==> config.mk <==
export PLATFORM = asap7
export DESIGN_NAME = lsu
export DESIGN_NICKNAME = d
export VERILOG_FILES = /design/src/rtl/lsu.sv
export SDC_FILE = /design/constraint.sdc
export NUM_CORES = 1
export LEC_CHECK = 0
export ABC_AREA = 1
export BUFFER_PORTS_ARGS = -buffer_cell BUFx2_ASAP7_75t_R
export CAP_MARGIN = 20
export CORE_AREA = 1.5 1.5 13.9 17.2
export CORNER = TC
export DETAILED_ROUTE_END_ITERATION = 6
export DIE_AREA = 0 0 15.4 18.7
export PLACE_DENSITY_LB_ADDON = 0.3
export SETUP_SLACK_MARGIN = 15.0
export SYNTH_ARGS = -nofsm -noshare
export SYNTH_HDL_FRONTEND = slang
export SYNTH_SLANG_ARGS = --single-unit
==> constraint.sdc <==
# times in ps, capacitances in fF
create_clock -name clk -period 480 [get_ports clk]
set_input_delay 48 -clock clk [delete_from_list [all_inputs] [get_ports clk]]
set_output_delay 48 -clock clk [all_outputs]
set_load 1 [all_outputs]
==> src/rtl/lsu.sv <==
// lsu: load/store unit bridging the pipeline memory stage to a req/ack word bus.
// A three-state FSM (IDLE, REQ, DONE) latches the access when it leaves IDLE,
// holds mreq until mack, and aligns and extends load data into readdata.
// Optional feature: define LSU_MISALIGN_TRAP_EN to add the misalign output and
// suppress misaligned half/word accesses instead of issuing them.
module lsu (
    input  logic        clk,
    input  logic        rst_n,
    input  logic        memread,
    input  logic        memwrite,
    input  logic [2:0]  funct3,
    input  logic [31:0] addr,
    input  logic [31:0] storedata,
    output logic [31:0] readdata,
    output logic        stall,
    output logic        mreq,
    output logic        mwe,
    output logic [31:0] maddr,
    output logic [31:0] mwdata,
    output logic [3:0]  mbe,
    input  logic [31:0] mrdata,
    input  logic        mack
`ifdef LSU_MISALIGN_TRAP_EN
    ,
    output logic        misalign
`endif
);

    typedef enum logic [1:0] {IDLE, REQ, DONE} state_t;

    state_t     state;
    logic [2:0] f3_q;
    logic [1:0] lo_q;
    logic       req;

    assign req = memread | memwrite;

    // funct3[1:0]: 00 byte, 01 half, anything else is a word access
    function automatic logic [3:0] byte_en(input logic [2:0] f3, input logic [1:0] lo);
        case (f3[1:0])
            2'b00:   byte_en = 4'b0001 << lo;
            2'b01:   byte_en = 4'b0011 << {lo[1], 1'b0};
            default: byte_en = 4'b1111;
        endcase
    endfunction

    function automatic logic [31:0] store_lanes(input logic [2:0] f3, input logic [31:0] sd);
        case (f3[1:0])
            2'b00:   store_lanes = {4{sd[7:0]}};
            2'b01:   store_lanes = {2{sd[15:0]}};
            default: store_lanes = sd;
        endcase
    endfunction

    // funct3[2] selects zero extension (LBU/LHU)
    function automatic logic [31:0] load_ext(input logic [2:0] f3, input logic [1:0] lo,
                                             input logic [31:0] w);
        logic [7:0]  b;
        logic [15:0] h;
        case (lo)
            2'd0:    b = w[7:0];
            2'd1:    b = w[15:8];
            2'd2:    b = w[23:16];
            default: b = w[31:24];
        endcase
        h = lo[1] ? w[31:16] : w[15:0];
        case (f3[1:0])
            2'b00:   load_ext = f3[2] ? {24'b0, b} : {{24{b[7]}}, b};
            2'b01:   load_ext = f3[2] ? {16'b0, h} : {{16{h[15]}}, h};
            default: load_ext = w;
        endcase
    endfunction

`ifdef LSU_MISALIGN_TRAP_EN
    function automatic logic is_misaligned(input logic [2:0] f3, input logic [1:0] lo);
        case (f3[1:0])
            2'b00:   is_misaligned = 1'b0;
            2'b01:   is_misaligned = lo[0];
            default: is_misaligned = (lo != 2'b00);
        endcase
    endfunction
`endif

    // Stall is forced low during reset so a held request cannot freeze the pipe
    assign stall = rst_n & (((state == IDLE) & req) | (state == REQ));

    // Access FSM: latch the request, run the bus handshake, capture load data
    always_ff @(posedge clk or negedge rst_n) begin
        if (!rst_n) begin
            state    <= IDLE;
            mreq     <= 1'b0;
            mwe      <= 1'b0;
            maddr    <= 32'b0;
            mwdata   <= 32'b0;
            mbe      <= 4'b0;
            readdata <= 32'b0;
            f3_q     <= 3'b0;
            lo_q     <= 2'b0;
`ifdef LSU_MISALIGN_TRAP_EN
            misalign <= 1'b0;
`endif
        end else begin
`ifdef LSU_MISALIGN_TRAP_EN
            misalign <= 1'b0;
`endif
            case (state)
                IDLE: begin
                    if (req) begin
                        f3_q   <= funct3;
                        lo_q   <= addr[1:0];
                        mwe    <= memwrite;
                        maddr  <= {addr[31:2], 2'b00};
                        mwdata <= store_lanes(funct3, storedata);
                        mbe    <= memwrite ? byte_en(funct3, addr[1:0]) : 4'b1111;
`ifdef LSU_MISALIGN_TRAP_EN
                        if (is_misaligned(funct3, addr[1:0])) begin
                            state    <= DONE;
                            misalign <= 1'b1;
                        end else begin
                            state <= REQ;
                            mreq  <= 1'b1;
                        end
`else
                        state <= REQ;
                        mreq  <= 1'b1;
`endif
                    end
                end
                REQ: begin
                    if (mack) begin
                        state <= DONE;
                        mreq  <= 1'b0;
                        if (!mwe) begin
                            readdata <= load_ext(f3_q, lo_q, mrdata);
                        end
                    end
                end
                DONE: begin
                    state <= IDLE;
                end
                default: begin
                    state <= IDLE;
                    mreq  <= 1'b0;
                end
            endcase
        end
    end

endmodule

==> impl_summary.md, run 1 <==
Outcome
The run finished with clean final reports.

Synth
The cell area that synthesis handed to floorplanning was 85.0 µm². The netlist uses 24 different library cells. For this run, the number of Yosys warnings is 1. By area the synthesized netlist is led by DFFASRHQNx1, AO21x1, NOR2x1.

Of the synthesized area, sequential elements account for a little under half. The biggest area contributor in the post-synthesis netlist is DFFASRHQNx1. Of the post-synthesis cell area, the dominant cell type holds 47.7%. The number of cells produced by synthesis is 641.

The mean instance size in the synthesized netlist is 0.133 µm². The total of flip-flops plus latches after synthesis is between 100 and 150.

Critical path
The endpoint of the worst register-to-register path is readdata[25]$_DFFE_PN0P_. The setup slack on the worst flop-to-flop path is approximately 120 ps. The worst setup path is launched from a flip-flop. Counting cells, the worst reg-to-reg path comes to 7. The kind of capture point of the worst setup path is a primary output. The critical path's top delay family is flip-flops. At the worst endpoint, the arrival time is around 320 ps. Along the worst path, the maximum fanout reaches 117. At the worst endpoint, the required time is 432 ps. Among all stages on the critical path, the largest delay is contributed by DFFASRHQNx1.

On the worst path, the slowest cell contributes a delay of around 80 ps. Walking the worst path, the cells encountered are NAND2x1, NOR2x1, BUFx10, OA21x2, BUFx2. The critical setup path kind is reg -> out. The buffers plus inverters on the worst setup path is 2. In this run the critical register-to-register path is launched from lo_q[1]$_DFFE_PN0P_.

Placed design
The detailed-placement wirelength estimate is 1540 µm. The count of buffers added on input and output ports is slightly above 200. At the end of routability-driven placement, the weighted congestion stood at approximately 0.55.

Timing
The achievable clock frequency is roughly 2700 MHz. The worst slew slack as a fraction of its limit is between 10 and 15%. Setup violations remaining at the end of the flow were counted as 0.

For the pin with the worst max-slew slack, the measured transition is between 200 and 300 ps. The worst clock skew on the final layout is 5.13 ps. Adding up every negative setup slack in the final design gives 0 ps.

Setup repair after global routing left no endpoint under its margin. The period utilization is 76.5%. The number of max-slew violations in the final report is 0. The number of hold violations in the final report is 0. The worst path needs roughly 370 ps of the cycle, external delays included.

GRT
Summed over all layers, the global routing overflow is 0. The number of global-route vias before repair is approximately 6400. The largest net degree at the start of global routing is 118. The overall routing resource usage is around 8.6%. The first-pass GRT wire length is 3250 µm.

Route
The detailed router finished its first iteration with 155 violations. The average routed wire per standard cell is roughly 1.8 µm. The remaining routing DRC violations is 0. The first TritonRoute pass finished after 4 iterations. The final route contains 6632 vias. The post-detailed-routing wire length is roughly 2100 µm. The antenna violation net count after detailed routing is 0.

After detailed routing, the number of vias per cell comes to slightly below 6.

Power and ir drop
The leakage power is just over 70 nW. The highest ir drop seen on vdd is approximately 3.8 mV. Power spread over the standard cell area amounts to ~13000 nW/µm².

Clocking
Clock tree synthesis inserted a total of 9 buffers. The H-tree was split into 3 levels. The clock root buffer master is BUFx4.

In this run the deepest clock path goes through 2 buffers. After clock tree synthesis, the repair step resized 0 gates. At the later pin of the worst-skew pair, clock insertion delay measures just under 70 ps. Clock-pin slew was measured on the worst setup and hold paths at 32 ps.

The clock drives between 100 and 150 sinks. The TritonCTS clock tree is built.

Cells and area
From synthesis to final layout, the design area changed by 32.7%. The utilization of the core after routing is approximately three fifths. The number of nets in the finished design is 1105. The number of fill cells is 1066. The count of inserted antenna diode cells is 0. In the final layout, the share of cells above drive strength 1 is a little over a third.

Floorplan
In this run the count of I/O pins placed on the die edge is a little over 200. The die covers between 200 and 300 µm². After floorplanning, the core was divided into 57 placement rows.

The floorplan die width is around 15 µm. The initial cell density of the core is between 40% and 50%. From bottom edge to top edge, the die measures around 19 µm. The region available for standard cell placement spans 190 µm².

Hold path
The type of the worst min-delay path is in -> reg. The worst hold path begins at mack. The depth of the worst hold-timing path is 3. The endpoint of the worst hold-timing path is state[1]$_DFFE_PN0P_.

Job
Max-cap violations in this run came to 0.
[final cells by class]
cell class / instances / area [µm²] / share of cell area (%)
clock buffers: 10 / 1.12 / 0.995
flip-flops and latches: 107 / 40.6 / 36.0
repair buffers: 275 / 20.3 / 18.0
inverters: 139 / 6.09 / 5.40
clock inverters: 6 / 1.09 / 0.970
tie cells: 109 / 4.77 / 4.23
multi-input cells: 360 / 35.5 / 31.5
well taps: 114 / 3.32 / 2.95
[cells in the mapped netlist (all sizes together)]
library cell  count
AOI22            14
TIELO             1
NAND3             3
AND3              1
INV             139
OAI22             5
TIEHI             1
OA21             26
BUF              33
AO32              1
AO21             87
DFFASRHQN       107
AOI21            48
OR3               3
NAND2            36
AOI221            2
AND2             39
NOR2             82
OAI21            13
[state kept, by name, indices dropped and copies added (netlist names)]
signal,count
mwdata,32
mwe,1
f3_q,3
mreq,1
lo_q,2
readdata,32
mbe,4
state,2
maddr,30
[per-stage QoR]
stage                     std cells  setup slack (ps)  hold slack, ps  power [W]  instance area (µm²)
after global placement         1040               131            56.4    0.00131                  106
after global routing           1120              99.9           0.166    0.00153                  113
after CTS                      1111               114          0.0719    0.00147                  112
final                          1120               113            3.30    0.00147                  113
after detailed placement       1040               126            56.5    0.00132                  106
after floorplan                 748               214            26.8    0.00111                 89.7
[worst reg2reg max path, stage by stage, from the launching register on]
cell         delay, ps
DFFASRHQNx1        125
INVx2               46
NAND2x1             23
NAND2x1             16
NAND2x1             19
NAND2x2             14
OAI21x1             79
AOI21x1             32
[power by group]
group          switching (W)  internal (W)  leakage [nW]
Combinational       0.000390      0.000359          50.3
Clock              0.0000996     0.0000518          2.24
Sequential          0.000106      0.000458          19.1
[layout by cell type, fill, tap and decap left out, drive strengths merged]
master     instances
AO32               1
AOI22             14
CKINVDC            2
NAND2             36
OR3                3
TIELO              2
AO21              87
AOI21             48
TIEHI            107
OA21              26
OAI21             13
AND2              39
NAND3              3
NOR2              82
DFFASRHQN        107
BUF              285
AND3               1
AOI221             2
OAI22              5
INV              143
[routing by layer]
metal | track usage [%] | routed length (µm)
M7 | 0 | 0
M4 | 3.72 | 216
M5 | 3.69 | 123
M6 | 0 | 0
M2 | 17.8 | 730
M3 | 17.3 | 989
[what timing repair did]
action | CTS | global route
hold buffers | 55 | 9
setup endpoints to repair | 0 | 0
setup buffers | 0 | 0
endpoints found under the hold margin | 55 | 11
[cell families (layout without fill, tap and decap cells)]
group                  count (synthesis)  after routing  synth area share (%)
and+or+nand+nor                      164            164                  17.4
DFF                                  107            107                  47.7
AOI/OAI and AO/OA                    196            196                  24.3
other                                  2            109                 0.103
buffers and inverters                172            430                  10.4
[worst max path at each step]
stage                     cells past startpoint                  endpoint            startpoint
after floorplan                               5                     stall  state[1]$_DFFE_PN0P_
final                                         5                     stall  state[1]$_DFFE_PN0P_
after CTS                                     5                     stall  state[1]$_DFFE_PN0P_
after global routing                          5                     stall  state[1]$_DFFE_PN0P_
after detailed placement                      7  readdata[22]$_DFFE_PN0P_   lo_q[1]$_DFFE_PN0P_
after global placement                        7  readdata[20]$_DFFE_PN0P_   lo_q[1]$_DFFE_PN0P_
No activity file was read; power rests on OpenSTA's default activity.
==> run 2: changes to the inputs <==
==> constraint.sdc (replaced) <==
# times in ps, capacitances in fF
create_clock -name clk -period 310 [get_ports clk]
set_input_delay 31 -clock clk [delete_from_list [all_inputs] [get_ports clk]]
set_output_delay 31 -clock clk [all_outputs]
set_load 1 [all_outputs]
==> run 2 against run 1 <==
  * Power is 60% higher
  * Sequential share of layout area decreased by 2.4 points
  * Register-to-register slack got worse by 89 ps
  * Critical endpoint unchanged
  * Worst setup slack worse by 87 ps
  * Die area did not move
  * Clock skew shrank 0.58 ps
  * First-iteration DRC count is 5.2% lower
  * Routed wire length up 8.1%
  * Global-route usage up 0.63 points
  * Utilization up 4.2 points
  * Flip-flop and latch count unchanged
==> impl_summary.md, run 2 (same netlist as run 1, synthesis figures left out) <==
Floorplan
The floorplan step defined a die boundary enclosing approximately 290 µm². Pin placement for this block handled around 210 I/O pins. The floorplan step defined a core boundary enclosing about 190 µm². The floorplan die width is around 15 µm.

After floorplanning, the core was divided into between 50 and 60 placement rows. The die height is approximately 19 µm. The initial cell density of the core is between 40% and 50%.

Power and ir drop
The net switching fraction of the power is around 40%. The leakage power is roughly 80 nW. The net switching power figure is just over 0.0009 W. The highest ir drop seen on vdd is around 4.8 mV. The internal power of the cells is around 0.0014 W.

Sequential cells account for between 30% and 40% of the total power. Power spread over the standard cell area amounts to roughly 19000 nW/µm². Per report_power, the clock group accounts for 9.7% of the total. Combinational logic burns ~54% of the power.

The total power of the final layout is approximately 0.0023 W.

Cells and area
The utilization of the core after routing is 63.4%. The largest registers in the layout are mwdata x32, readdata x32, maddr x30. The number of nets in the finished design is ~1200.

The top cell types in the final layout, fill and taps aside, are BUFx2, INVx1, DFFASRHQNx1, TIEHIx1, AO21x1. The count of inserted antenna diode cells is 0. The area growth from synthesis to layout is 42.0%. The final instance count without filler cells is ~1200.

The library cell used most frequently in the layout, excluding fill and tap cells, is BUFx2. The proportion of layout cells with a drive suffix above 1 is a little over two fifths. The cell area after layout is ~120 µm². Counting the fill cells in the layout gives around 1000.

Critical path
STA classifies the critical path startpoint as a flip-flop. The critical path starts at state[0]$_DFFE_PN0P_. In this run the worst path has a maximum fanout of 4.

The required time of the worst setup path is 279 ps. The endpoint of the worst register-to-register path is mwdata[23]$_DFFE_PN0P_. In this run the worst setup path terminates at stall.

The signal on the critical path passes through NAND2x1, NOR2x2, BUFx12f, OA21x2, BUFx2. The longest individual stage delay on the worst path is approximately 76 ps. The critical setup path kind is reg -> out. The worst register-to-register path begins at state[0]$_DFFE_PN0P_.

The data arrival time of the critical path is 253 ps. The setup slack on the worst flop-to-flop path is roughly 30 ps. For this design, the slowest cell found on the critical path is DFFASRHQNx1. The logic depth of the worst register-to-register path is 8. The kind of capture point of the worst setup path is a primary output.

Hold path
The startpoint of the lowest-slack hold path is mrdata[20]. The min-delay analysis places its worst path in the category in -> reg.

Route
The first-pass iteration count of the detailed router is 4. Once detail routing completed, the nets flagged for antenna violations numbered 0. The via-per-instance ratio is slightly below 6.

After detailed routing, the average wire length per cell comes to 1.81 µm. The first routing iteration left ~150 violations. The detailed-route via count is just over 7000. Summed over all layers, the routed wires come to 2230 µm. The remaining routing DRC violations is 0.

GRT
The first-pass GRT wire length is 3480 µm. In this run the most used layer during global routing was M3. The global routing usage on M3 is 19.2%. The M2 usage is a little under a fifth.

Global routing finished with a remaining overflow of 0. Entering global routing, the biggest net connects just under 80 pins. The number of global-route vias before repair was just under 7000. In the global route stage, M4 resource usage came out at under 10%. The overall routing resource usage is 9.28%.

Job
The number of maximum-capacitance constraint violations is 0.

Clocking
The H-tree depth reported by CTS is 3. The clock root buffer master is BUFx4. The clock latency on the worst-skew pair is 67 ps. For this design, the sink count on the clock tree is ~110. The total CTS buffers is 9. No sink is reached through more buffers than the 2 on the longest clock path.

TritonCTS built the clock tree. After clock tree synthesis, the clock-pin slew on the worst setup and hold paths is between 30 and 40 ps.

Timing
Setup violations remaining at the end of the flow were counted as 0. The period utilization is between 90% and 100%. Across the routed clock network, the largest skew measured is 4.54 ps. The routed design could run at a clock period as short as between 200 and 300 ps. In the final timing run, aggregate negative setup slack is 0 ps.

The worst slew slack as a fraction of its limit is between 50% and 60%. Setup repair after global routing left no endpoint under its margin. The number of max-slew violations in the final report is 0. For the pin with the worst max-slew slack, the measured transition is around 150 ps. The achievable clock frequency is 3520 MHz.

The number of hold violations in the final report is 0.

Placed design
Input and output buffers added on the ports amount to approximately 200. In this run, placement finished with an instance count of about 1000. The detailed-placement wirelength estimate is between 1500 and 2000 µm. In this run the cell area measured after placement is between 100 and 150 µm². At the end of routability-driven placement, the weighted congestion stood at roughly 0.56.

Outcome
The run finished with clean final reports.
[run 2: cell types whose count changed in the layout (fill, tap and decap cells not counted), moves of 2 or more]
| cell | change |
|---|---|
| BUFx3 | +10 |
| INVx6 | -2 |
| BUFx8 | +2 |
| BUFx6f | +2 |
| INVx3 | +2 |
| BUFx2 | +94 |
[run 2: through the flow]
step	hold WS, ps	setup WS (ps)
final	3.44	25.6
after detailed placement	48.0	16.6
after global placement	47.7	20.8
after global routing	0.0946	17.3
after floorplan	9.84	43.9
after CTS	0.180	17.5
[run 2: repair_timing]
action	in CTS	in global routing
setup endpoints to repair	1	16
pin swaps	2	0
hold endpoints to repair	121	12
gates cloned	1	0
setup buffers	3	2
hold buffers	146	12
gates resized for setup	3	0
[run 2: how the worst min path moves through the flow]
stage | to | slack [ps] | depth (start not counted)
after global routing | readdata[19]$_DFFE_PN0P_ | 0.09 | 4
after CTS | readdata[8]$_DFFE_PN0P_ | 0.2 | 4
after detailed placement | maddr[6]$_DFFE_PN0P_ | 48 | 1
after global placement | maddr[6]$_DFFE_PN0P_ | 48 | 1
after floorplan | f3_q[0]$_DFFE_PN0P_ | 10 | 0
final | readdata[20]$_DFFE_PN0P_ | 3 | 4
[run 2: critical path, delay by kind of cell (launching register included)]
kind                   cells  cell delay [ps]
AO/OA/AOI/OAI              1               22
flip-flops                 1               76
buffers and inverters      2               40
AND/OR/NAND/NOR            2               47
[run 2: power by group through the flow]
stage | registers [W] | clock network, W | logic, W
after floorplan | 0.000851 | 0 | 0.000875
after global placement | 0.000875 | 0 | 0.00117
after detailed placement | 0.000874 | 0 | 0.00119
after CTS | 0.000863 | 0.000232 | 0.00125
after global routing | 0.000874 | 0.000242 | 0.00133
final | 0.000862 | 0.000227 | 0.00126
[run 2: cell type report]
class	instances	area (µm²)	share of cell area, %
clock buffer	12	1.47	1.22
clock inverter	3	0.248	0.205
inverter	139	6.09	5.05
multi-input combinational	360	35.5	29.4
sequential	107	40.6	33.6
tap	114	3.32	2.75
tie	109	4.77	3.95
timing repair buffer	383	28.7	23.8
[run 2: per-layer routing]
metal / routed length, µm / up-vias
M7: 0 / -
M6: 0 / 0
M5: 125 / 2
M4: 243 / 115
M3: 1090 / 449
M2: 763 / 3879
M1: - / 2806
